File: config.mk
export PLATFORM = ihp-sg13g2
export DESIGN_NAME = ask4_symbol_slicer
export DESIGN_NICKNAME = d
export VERILOG_FILES = /design/src/rtl/ask4_symbol_slicer.sv
export SDC_FILE = /design/constraint.sdc
export NUM_CORES = 1
export LEC_CHECK = 0
export BUFFER_PORTS_ARGS = -buffer_cell sg13g2_buf_2
export CORE_MARGIN = 25
export CORE_UTILIZATION = 56
export DETAILED_ROUTE_END_ITERATION = 12
export PLACE_DENSITY = 0.79
export SLEW_MARGIN = 10
export SYNTH_ARGS = -nofsm -noshare
export SYNTH_HDL_FRONTEND = slang
export SYNTH_SLANG_ARGS = --single-unit
File: constraint.sdc
create_clock -name clk -period 3.35 [get_ports clk]
set_input_delay 1.005 -clock clk [delete_from_list [all_inputs] [get_ports clk]]
set_output_delay 1.005 -clock clk [all_outputs]
set_load 0.02 [all_outputs]
File: src/rtl/ask4_symbol_slicer.sv
// ask4_symbol_slicer
//   Receive-side 4-ASK symbol slicer. It takes the matched-filter output
//   (1s17, SPS samples per symbol) and keeps one sample per symbol at a
//   selectable phase. That sample is sliced into a Gray-coded 2-bit symbol.
//   The slicing threshold tracks the received amplitude: it is the block
//   average of |sample| over 2^LOG2_N decided symbols.
//
// Ports
//   clk        in   system clock
//   reset      in   synchronous, active-high reset
//   x_in       in   receive filter output, signed 1s17, one sample per clk
//   phase      in   decimation phase select (latched at each symbol boundary)
//   sym_out    out  decided symbol, Gray coded (00,01,11,10 = -3a,-a,+a,+3a)
//   sym_valid  out  one-cycle strobe marking a new sym_out
//   ref_level  out  current threshold estimate (2a for levels +-a, +-3a)
//   sample_out out  decimated sample that produced sym_out
module ask4_symbol_slicer #(
  parameter int                 SPS      = 4,
  parameter int                 LOG2_N   = 4,
  parameter logic signed [17:0] REF_INIT = 18'sd65536
) (
  input  logic                    clk,
  input  logic                    reset,
  input  logic signed [17:0]      x_in,
  input  logic [$clog2(SPS)-1:0]  phase,
  output logic [1:0]              sym_out,
  output logic                    sym_valid,
  output logic signed [17:0]      ref_level,
  output logic signed [17:0]      sample_out
);

  localparam int DATA_W = 18;
  localparam int PW     = $clog2(SPS);
  localparam int ACC_W  = DATA_W + LOG2_N;

  // |x| with the single unrepresentable case (-full scale) clamped to +full scale.
  function automatic logic [DATA_W-1:0] abs_sat(input logic signed [DATA_W-1:0] x);
    if (x == {1'b1, {(DATA_W-1){1'b0}}})
      return {1'b0, {(DATA_W-1){1'b1}}};
    else if (x < 0)
      return $unsigned(-x);
    else
      return $unsigned(x);
  endfunction

  // Four-level decision against +-r; compares are one bit wider so -r never wraps.
  function automatic logic [1:0] slice(input logic signed [DATA_W-1:0] x,
                                       input logic signed [DATA_W-1:0] r);
    logic signed [DATA_W:0] xe;
    logic signed [DATA_W:0] re;
    xe = x;
    re = r;
    if (xe >= re)
      return 2'b10;
    else if (xe >= 0)
      return 2'b11;
    else if (xe >= -re)
      return 2'b01;
    else
      return 2'b00;
  endfunction

  logic [PW-1:0]             cnt;
  logic [PW-1:0]             phase_r;
  logic [ACC_W-1:0]          acc;
  logic [LOG2_N-1:0]         sym_count;
  logic                      dec;
  logic [DATA_W-1:0]         ax;
  logic [ACC_W-1:0]          sum;
  logic [DATA_W-1:0]         ref_raw;
  logic signed [DATA_W-1:0]  ref_new;

  logic                      vld_p0;
  logic signed [DATA_W-1:0]  x_p0;
  logic [1:0]                sym_p0;

  always_comb begin
    dec     = (cnt == phase_r);
    ax      = abs_sat(x_in);
    sum     = acc + ACC_W'(ax);
    ref_raw = sum[ACC_W-1:LOG2_N];
    // A zero threshold would collapse the inner levels; keep at least 1 LSB.
    if (ref_raw == '0)
      ref_new = DATA_W'(1);
    else
      ref_new = $signed(ref_raw);
  end

  // Stage p0: decision edge -- capture the sample and slice it with the
  // threshold in force before this edge's possible update.
  always_ff @(posedge clk) begin
    if (dec) begin
      x_p0   <= x_in;
      sym_p0 <= slice(x_in, ref_level);
    end
  end

  always_ff @(posedge clk) begin
    if (reset) begin
      cnt        <= '0;
      phase_r    <= phase;
      vld_p0     <= 1'b0;
      acc        <= '0;
      sym_count  <= '0;
      ref_level  <= REF_INIT;
      sym_valid  <= 1'b0;
      sym_out    <= 2'b00;
      sample_out <= '0;
    end else begin
      cnt <= (cnt == PW'(SPS-1)) ? '0 : cnt + PW'(1);
      // Phase only moves at the window boundary, so the current window
      // always yields exactly one decision.
      if (cnt == PW'(SPS-1))
        phase_r <= phase;

      vld_p0 <= dec;
      if (dec) begin
        sym_count <= sym_count + LOG2_N'(1);
        if (sym_count == {LOG2_N{1'b1}}) begin
          ref_level <= ref_new;
          acc       <= '0;
        end else begin
          acc <= sum;
        end
      end

      // Stage p1: registered outputs, one clk after the decision edge.
      sym_valid <= vld_p0;
      if (vld_p0) begin
        sym_out    <= sym_p0;
        sample_out <= x_p0;
      end
    end
  end

endmodule
==> flow_summary_export.csv, run 1 <==
group,metric,value,unit
run_status,status,"finished, violations left",
run_status,violations,"max-fanout violations",
clock_tree,cts_hold_buffers,0,
routing,ant_nets,0,
setup_path,slowest_delay,0.27,ns
sta,clock.fmax,0.314,GHz
clock_tree,clkSlewWorstSetupHoldPaths,0.03,ns
setup_path,path_cells,"buf_2, buf_1, nor4_2, nand3_1, a221oi_1, buf_1, nand2_1, a22oi_1, a21oi_1, a221oi_1, buf_2, buf_1, a21o_1, nand3_1, nand4_1, buf_2, xor2_1, a21oi_1",
clock_tree,postCtsSetupBuffers,0,
setup_path,reg2reg_depth,13,
logic_synthesis,synth_cell_types,37,
sta,rsz0062_at_grt,"no",
layout,syn_to_final_growth,16.8,%
sta,finalSetupViolCount,0,
setup_path,r2r_start,"acc[4]",
sta,drv_fanout,1,
floorplan,nWellTaps,0,
setup_path,cp.required,3.52,ns
layout,stdcell_count,1302,
sta,skew,0.00361,ns
routing,vias,8320,
floorplan,ioPinCount,61,
setup_path,critPathKind,"in2reg",
min_path,hp-class,"reg2reg",
floorplan,die-area,42600,um2
grt,grt_max_degree,17,
min_path,whs_endpoint,"x_p0[13]",
grt,grt_pass1_vias,7904,
power,p_total,3.56,mW
floorplan,coreArea,23500,um2
logic_synthesis,ys_seq_area_frac,0.322,
routing,wl_metal3,13100,um
sta,drv_slew,0,
clock_tree,clockBufferDepth,2,
routing,first_pass_iters,5,
setup_path,regToRegEndpoint,"ref_level[0]",
sta,fin_setup_tns,0,ns
sta,post-route-period-util,0.951,
layout,fin_util,0.680,
routing,wl,31500,um
floorplan,die_width,206,um
routing,vias_per_cell,6.39,
setup_path,cp_slowest_cell,"a221oi_1",
setup_path,crit_arrival,3.35,ns
layout,fin_area,16000,um2
clock_tree,cts_max_level,4,
routing,top_layer,"Metal5",
grt,track_usage,0.0989,
logic_synthesis,syn_inst,1058,
logic_synthesis,ys_ff_latch,90,
layout,layout-drive-gt1-share,0.0845,
logic_synthesis,avgSynthCellArea,12.9,um2
min_path,min_from,"x_p0[13]",
clock_tree,numClockSinks,90,
sta,period_needed,3.19,ns
sta,whs,0.284,ns
setup_path,crit_path_end_kind,"flop",
job,drv_cap,0,
grt,overflow,0,
power,p_leak,545,nW
clock_tree,numCtsBuffers,17,
floorplan,die_h,206,um
logic_synthesis,synthFlopType,"dfrbpq_1",
clock_tree,cts_resized,0,
logic_synthesis,netlist_area,13700,um2
place,place_congestion,0.552,
place,pre_cts_ws,-0.0759,ns
place,portBuffers,60,
routing,drc_errors,0,
sta,hold_viol,0,
min_path,min_path_cells,2,
setup_path,crit_path_max_fanout,4,
place,dpl.cell_count,1279,
routing,metal2_length,16100,um
routing,wire_per_inst,24.2,um
sta,max_slew_margin,0.786,
sta,post-route-worst-setup-slack,0.164,ns
clock_tree,cts_tree,"done",
power,irDropWorstVdd,11.0,mV
routing,metal4WireLength,2250,um
sta,tightest_slew,0.538,ns
clock_tree,clk_latency,0.30,ns
setup_path,reg2reg_setup_slack,0.97,ns
logic_synthesis,synth_warnings,1,
place,dp_hpwl,24800,um
place,placed_cell_area,15200,um2
power,p_per_area,223,nW/um2
grt,grt_pass1_wl,49800,um
routing,first_iter_violations,622,
clock_tree,cts-root-buf,"buf_8",
grt,antenna_found_initial,0,
layout,layout.nets,1320,
floorplan,rows,40,
setup_path,startpoint_type,"primary input",
floorplan,initial_utilization,0.582,
layout,n_antenna_cell,0,
[worst max-delay path by stage]
| stage | startpoint | cells after the start | to | slack (ns) |
|---|---|---|---|---|
| 6_report | x_in[10] | 18 | ref_level[15] | 0.16 |
| 5_1_grt | x_in[10] | 18 | ref_level[15] | 0.04 |
| 4_1_cts | x_in[10] | 17 | ref_level[0] | 0.24 |
| 3_5_place_dp | x_in[10] | 17 | ref_level[0] | -0.08 |
| 3_3_place_gp | x_in[10] | 17 | ref_level[0] | -0.01 |
| 2_1_floorplan | x_in[1] | 15 | ref_level[0] | 0.18 |
[registers in the layout, summed over array words and instances, names as in the netlist]
register,flops
acc,22
ref_level,18
sample_out,18
x_p0,18
sym_count,4
cnt,2
phase_r,2
sym_out,2
sym_p0,2
sym_valid,1
vld_p0,1
[cell type report]
type                            count  area, um2
Multi-Input combinational cell    811       7970
Clock inverter                      6       32.7
Sequential cell                    90       4410
Clock buffer                       17        749
Fill cell                        1226       7520
Tie cell                           90        653
Inverter                           41        223
Timing Repair Buffer              247       1950
[critical path: cells and delay by family]
kind,cells,cell delay (ns)
AO/OA/AOI/OAI,6,0.87
AND/OR/NAND/NOR,5,0.70
buffers and inverters,6,0.63
XOR/XNOR,1,0.15
[Yosys cell counts, types with 12 or more instances]
cell	number	area, um2
o21ai_1	94	853
nand4_1	21	229
buf_2	22	200
nand2b_1	43	390
buf_1	72	523
buf_4	17	247
or3_1	16	203
inv_1	41	223
nor2_1	101	733
nor2b_1	17	154
dfrbpq_1	90	4410
or2_1	12	109
a22oi_1	36	391
xnor2_1	21	305
and3_1	13	165
nand2_1	112	813
nand3_1	37	336
nor3_1	44	399
mux2_1	15	272
a21o_1	19	241
a21oi_1	92	835
nor4_1	21	229
and2_1	25	227
a221oi_1	28	406
[metal layers]
layer   vias to the layer above  track usage
Metal3                      371        0.148
Metal5                        -            0
Metal2                     3787        0.252
Metal4                        4      0.00780
Metal1                     4158            -
[report_power, final]
| part | switching [mW] | internal (mW) |
|---|---|---|
| logic | 0.431 | 0.297 |
| registers | 0.0837 | 1.68 |
| clock network | 0.350 | 0.720 |
[kinds of logic after synthesis]
kind of cell / after synthesis / share of synthesized area
and+or+nand+nor: 497 / 0.331
buffers and inverters: 156 / 0.0955
other: 1 / 0.000530
DFF: 90 / 0.322
xor gates and xnor gates: 28 / 0.0297
AOI/OAI and AO/OA: 271 / 0.201
muxes: 15 / 0.0199
[cells in the final DEF, fill, tap and decap left out, types with 9 or more instances in the layout]
master	instances
nand2b_1	43
nor4_1	21
a21oi_1	92
nor3_1	44
and2_1	25
a221oi_1	28
mux2_1	15
dfrbpq_1	90
tiehi	90
a21o_1	19
or4_1	9
o21ai_1	94
and3_1	13
nor2_1	101
xnor2_1	21
or3_1	16
buf_16	16
nor2b_1	17
nand2_1	112
inv_1	47
buf_2	72
or2_1	12
nand4_1	21
buf_1	172
a22oi_1	36
nand3_1	37
Power figures use the tool's default switching activity.
==> run 2: changes to the inputs <==
- CORE_MARGIN: 25 -> default
- CORE_UTILIZATION: 56 -> 45
- PLACE_DENSITY: 0.79 -> 0.65
==> run 2 against run 1 <==
The flow still finishes with violations (max-fanout violations). Clock power is essentially flat. Critical path depth shrank 1. Worst setup slack gained 0.037 ns. First-iteration DRC count shrank 20%. Critical path type unchanged. Highest routed layer unchanged. Count of clock-buffer cells in the layout is the same. Die area grew 3.0%. Cell area grew 1.7%.
==> flow_summary_export.csv, run 2 (synthesis results as in run 1) <==
group,metric,value,unit
routing,first_iter_violations,498,
sta,rsz0062_at_grt,"yes",
floorplan,die_width,209,um
power,power_frac_seq,0.492,
place,portBuffers,60,
grt,track_usage,0.0956,
power,irDropWorstVdd,11.4,mV
setup_path,crit_path_max_fanout,8,
grt,grt_pass1_wl,49800,um
floorplan,rows,45,
layout,fin_area,16300,um2
power,p_sw,0.874,mW
grt,antenna_found_initial,0,
floorplan,ioPinCount,61,
sta,post-route-worst-setup-slack,0.201,ns
place,dp_hpwl,25500,um
min_path,hp-class,"reg2reg",
sta,post-route-period-util,0.940,
layout,n_antenna_cell,0,
clock_tree,clockBufferDepth,2,
layout,layout.nets,1353,
power,p_sw_frac,0.244,
routing,metal4WireLength,1880,um
clock_tree,cts-root-buf,"buf_8",
routing,wl,31800,um
place,placed_cell_area,15500,um2
setup_path,slowest_delay,0.20,ns
sta,hold_viol,0,
floorplan,nWellTaps,0,
sta,max_slew_margin,0.859,
power,p_per_area,220,nW/um2
power,p_leak,894,nW
clock_tree,numCtsBuffers,17,
sta,skew,0.0136,ns
floorplan,coreArea,29600,um2
power,clkPwrFrac,0.302,
sta,drv_slew,0,
clock_tree,clk_latency,0.30,ns
power,p_total,3.58,mW
clock_tree,cts_tree,"done",
place,pre_cts_ws,-0.0489,ns
job,drv_cap,0,
setup_path,crit_family,"simple AND/OR/NAND/NOR gates",
setup_path,crit_path_end_kind,"flop",
clock_tree,cts_max_level,4,
setup_path,path_buf_inv,6,
setup_path,reg2reg_setup_slack,0.89,ns
setup_path,startpoint_type,"primary input",
grt,grt_pass1_vias,7945,
layout,final_common_cell,"buf_1",
routing,metal2_length,16000,um
sta,whs,0.280,ns
routing,wl_metal3,13900,um
sta,finalSetupViolCount,0,
run_status,status,"finished, violations left",
routing,vias_per_cell,6.13,
sta,period_needed,3.15,ns
routing,vias,8180,
place,place_congestion,0.532,
clock_tree,clkSlewWorstSetupHoldPaths,0.03,ns
floorplan,initial_utilization,0.463,
layout,layout-drive-gt1-share,0.0944,
routing,first_pass_iters,5,
power,intPower,2.70,mW
layout,largest_register_ffs,22,
setup_path,critPathKind,"in2reg",
grt,overflow,0,
routing,ant_nets,0,
clock_tree,numClockSinks,90,
setup_path,path_cells,"buf_2, buf_2, buf_1, buf_1, nor2_1, or2_1, nor4_2, nor2_1, or3_1, a22oi_1, buf_1, nand4_1, nand3_1, nor3_1, buf_2, nor3_1, or3_1",
routing,wire_per_inst,23.8,um
setup_path,crit_arrival,3.34,ns
sta,clock.fmax,0.318,GHz
clock_tree,cts_hold_buffers,0,
setup_path,cp_slowest_cell,"nor3_1",
routing,drc_errors,0,
grt,grt_max_degree,17,
layout,largest-register,"acc",
sta,drv_fanout,1,
layout,layout_common_cells,"buf_1 (189), nand2_1 (112), nor2_1 (101), o21ai_1 (94), a21oi_1 (92)",
power,power_frac_comb,0.207,
setup_path,cp.required,3.54,ns
layout,syn_to_final_growth,18.8,%
floorplan,die-area,43900,um2
floorplan,die_h,209,um
sta,tightest_slew,0.353,ns
layout,nFillCells,1764,
run_status,violations,"max-fanout violations",
==> run 2: cell types whose count changed in the layout (fill, tap and decap cells not counted) <==
cell / change
buf_1: +17
buf_2: +15
buf_4: +1
==> run 2: metal layers <==
layer | share of wire | track usage | up-vias
Metal5 | 0.0014 | 0 | -
Metal4 | 0.059 | 0.00500 | 7
Metal1 | - | - | 4217
Metal3 | 0.44 | 0.148 | 254
Metal2 | 0.50 | 0.239 | 3702
==> run 2: layout make-up <==
class / instances / area (um2) / area share
Multi-Input combinational cell: 811 / 7970 / 0.490
Timing Repair Buffer: 280 / 2230 / 0.137
Clock inverter: 6 / 32.7 / 0.00201
Sequential cell: 90 / 4410 / 0.271
Tie cell: 90 / 653 / 0.0402
Clock buffer: 17 / 749 / 0.0461
Inverter: 41 / 223 / 0.0137
==> run 2: worst paths after layout <==
check | start | to | depth (start not counted)
worst max-delay path | x_in[17] | ref_level[16] | 17
worst min-delay path | x_p0[11] | x_p0[11] | 2
worst max register to register | ref_level[0] | sym_p0[0] | 10
worst min register to register | x_p0[11] | x_p0[11] | 2
==> run 2: worst min-delay path, stage by stage, from the launching register on <==
cell and delay (ns):
dfrbpq_1 0.17, nand2_1 0.03, o21ai_1 0.04
==> run 2: timing repair <==
action	CTS	global route
setup buffers	0	1
resized for setup	0	0
endpoints found under the setup margin	0	1
==> run 2: power by group through the flow <==
stage          Sequential, mW  Clock [mW]  Combinational [mW]
2_1_floorplan            1.74           0               0.517
3_3_place_gp             1.77           0               0.715
3_5_place_dp             1.77           0               0.722
4_1_cts                  1.76        1.10               0.728
5_1_grt                  1.77        1.14               0.820
6_report                 1.76        1.08               0.740
==> run 2: stage by stage <==
| stage | std cells | util | setup TNS [ns] |
|---|---|---|---|
| finish | 1335 | 0.550 | 0 |
| global route | 1335 | 0.550 | -0.0116 |
| CTS | 1334 | 0.550 | 0 |
| detailed placement | 1311 | 0.523 | -0.107 |
| global placement | 1311 | 0.523 | -0.00960 |
| floorplan | 1147 | - | 0 |
==> run 3: changes to the inputs <==
- ABC_AREA: default -> 0
- PLACE_DENSITY: 0.65 -> default
- clock period: 3.35 -> 4.03 ns (I/O delays scaled with it)
==> run 3 against run 2 <==
The run still ends with max-fanout violations unresolved. Largest power group unchanged. Final cell count down 10%. Clock skew decreased by 0.0099 ns. Via count down 6.9%. Critical path depth is 2 lower.
==> flow_summary_export.csv, run 3 (synthesis results as in run 1) <==
group,metric,value,unit
setup_path,crit_family,"simple AND/OR/NAND/NOR gates",
place,dpl.cell_count,1179,
sta,skew,0.00370,ns
grt,grt_pass1_wl,46800,um
power,p_leak,956,nW
setup_path,cpMostUsedCell,"o21ai_1",
layout,layout.nets,1220,
setup_path,slowest_delay,0.31,ns
floorplan,rows,45,
floorplan,die_width,209,um
routing,wl_metal3,13100,um
setup_path,cp_slowest_cell,"or4_1",
clock_tree,cts-root-buf,"buf_8",
setup_path,crit_path_end_kind,"flop",
setup_path,startpoint_type,"primary input",
grt,grt_pass1_vias,7342,
setup_path,crit_arrival,3.88,ns
clock_tree,cts_max_level,4,
layout,fin_util,0.515,
layout,nFillCells,1768,
routing,drc_errors,0,
min_path,hp-class,"reg2reg",
power,power_frac_comb,0.189,
routing,first_iter_violations,546,
grt,grt_max_degree,17,
setup_path,critPathKind,"in2reg",
setup_path,crit_path_max_fanout,8,
sta,clock.fmax,0.269,GHz
sta,period_needed,3.71,ns
layout,n_antenna_cell,0,
floorplan,ioPinCount,61,
layout,fin_area,15200,um2
grt,antenna_found_initial,0,
layout,stdcell_count,1202,
sta,whs,0.282,ns
run_status,status,"finished, violations left",
layout,final_common_cell,"nand2_1",
clock_tree,cts_hold_buffers,0,
layout,layout-drive-gt1-share,0.0807,
place,portBuffers,60,
floorplan,die-area,43900,um2
power,power_frac_seq,0.503,
layout,layout_common_cells,"nand2_1 (112), nor2_1 (101), o21ai_1 (94), a21oi_1 (92)",
floorplan,initial_utilization,0.463,
layout,syn_to_final_growth,11.1,%
layout,largest-register,"acc",
sta,max_slew_margin,0.772,
routing,ant_nets,0,
place,placed_cell_area,14400,um2
grt,overflow,0,
sta,hold_viol,0,
clock_tree,postCtsSetupBuffers,0,
routing,wl,30100,um
layout,largest_register_ffs,22,
clock_tree,cts_tree,"done",
job,drv_cap,0,
setup_path,cp.required,4.20,ns
sta,finalSetupViolCount,0,
power,p_sw_frac,0.240,
clock_tree,clockBufferDepth,2,
power,clkPwrFrac,0.308,
power,irDropWorstVdd,3.35,mV
setup_path,path_buf_inv,3,
power,p_sw,0.694,mW
sta,fin_setup_tns,0,ns
routing,wire_per_inst,25.0,um
clock_tree,numCtsBuffers,17,
floorplan,die_h,209,um
grt,track_usage,0.0899,
clock_tree,clk_latency,0.30,ns
power,intPower,2.20,mW
clock_tree,clkSlewWorstSetupHoldPaths,0.03,ns
setup_path,path_cells,"buf_2, buf_2, or4_1, buf_1, nor4_1, nand3b_1, o21ai_1, nor3_2, nor3_2, o21ai_1, and3_2, o21ai_1, nand4_1, mux2_1, a21oi_1",
sta,drv_slew,0,
place,dp_hpwl,24100,um
routing,vias,7615,
sta,rsz0062_at_grt,"no",
sta,post-route-period-util,0.921,
clock_tree,numClockSinks,90,
power,p_per_area,191,nW/um2
floorplan,coreArea,29600,um2
run_status,violations,"max-fanout violations",
routing,metal2_length,15400,um
routing,first_pass_iters,5,
clock_tree,cts_resized,0,
routing,vias_per_cell,6.34,
routing,metal4WireLength,1550,um
sta,drv_fanout,1,
floorplan,nWellTaps,0,
sta,tightest_slew,0.572,ns
place,place_congestion,0.493,
==> run 3: changes by cell type in the layout (fill, tap and decap cells not counted) <==
cell	delta
buf_8	-1
buf_4	-3
buf_2	-25
buf_1	-104
==> run 3: final timing paths <==
| check | from | to | slack, ns | depth (start not counted) |
|---|---|---|---|---|
| setup reg to reg | acc[1] | acc[19] | 1.50 | 12 |
| hold / removal | x_p0[6] | x_p0[6] | 0.28 | 2 |
| hold reg to reg | x_p0[6] | x_p0[6] | 0.28 | 2 |
| setup / recovery | x_in[1] | acc[19] | 0.32 | 15 |
==> run 3: power groups by stage <==
stage	Sequential (mW)	Combinational, mW	Clock [mW]
global placement	1.47	0.532	0
global route	1.47	0.608	0.947
finish	1.46	0.547	0.894
floorplan	1.45	0.430	0
detailed placement	1.47	0.539	0
CTS	1.46	0.542	0.914
==> run 3: cell type report <==
cell class | count | area (um2) | share of cell area
multi-input combinational | 811 | 7970 | 0.524
sequential | 90 | 4410 | 0.290
timing repair buffer | 147 | 1180 | 0.0775
clock buffer | 17 | 749 | 0.0492
tie | 90 | 653 | 0.0429
inverter | 41 | 223 | 0.0147
clock inverter | 6 | 32.7 | 0.00215
==> run 3: per-stage QoR <==
| step | power [mW] | worst slack (ns) |
|---|---|---|
| 2_1_floorplan | 1.88 | 0.660 |
| 3_3_place_gp | 2.00 | 0.110 |
| 3_5_place_dp | 2.01 | 0.0808 |
| 4_1_cts | 2.92 | 0.387 |
| 5_1_grt | 3.03 | 0.155 |
| 6_report | 2.90 | 0.319 |
==> run 3: metal layers <==
layer | vias to the layer above | global-route usage | part of all wire
Metal1 | 3960 | - | -
Metal2 | 3402 | 0.222 | 0.51
Metal3 | 242 | 0.143 | 0.44
Metal4 | 11 | 0.00300 | 0.051
Metal5 | - | 0 | 0.0016
==> run 3: worst reg2reg max path, delay by kind of cell, from the launching register on <==
| kind | cells | stage delay [ns] |
|---|---|---|
| flops | 1 | 0.26 |
| simple gates | 5 | 1.05 |
| mux | 1 | 0.18 |
| buf+inv | 1 | 0.06 |
| compound gates | 5 | 0.88 |
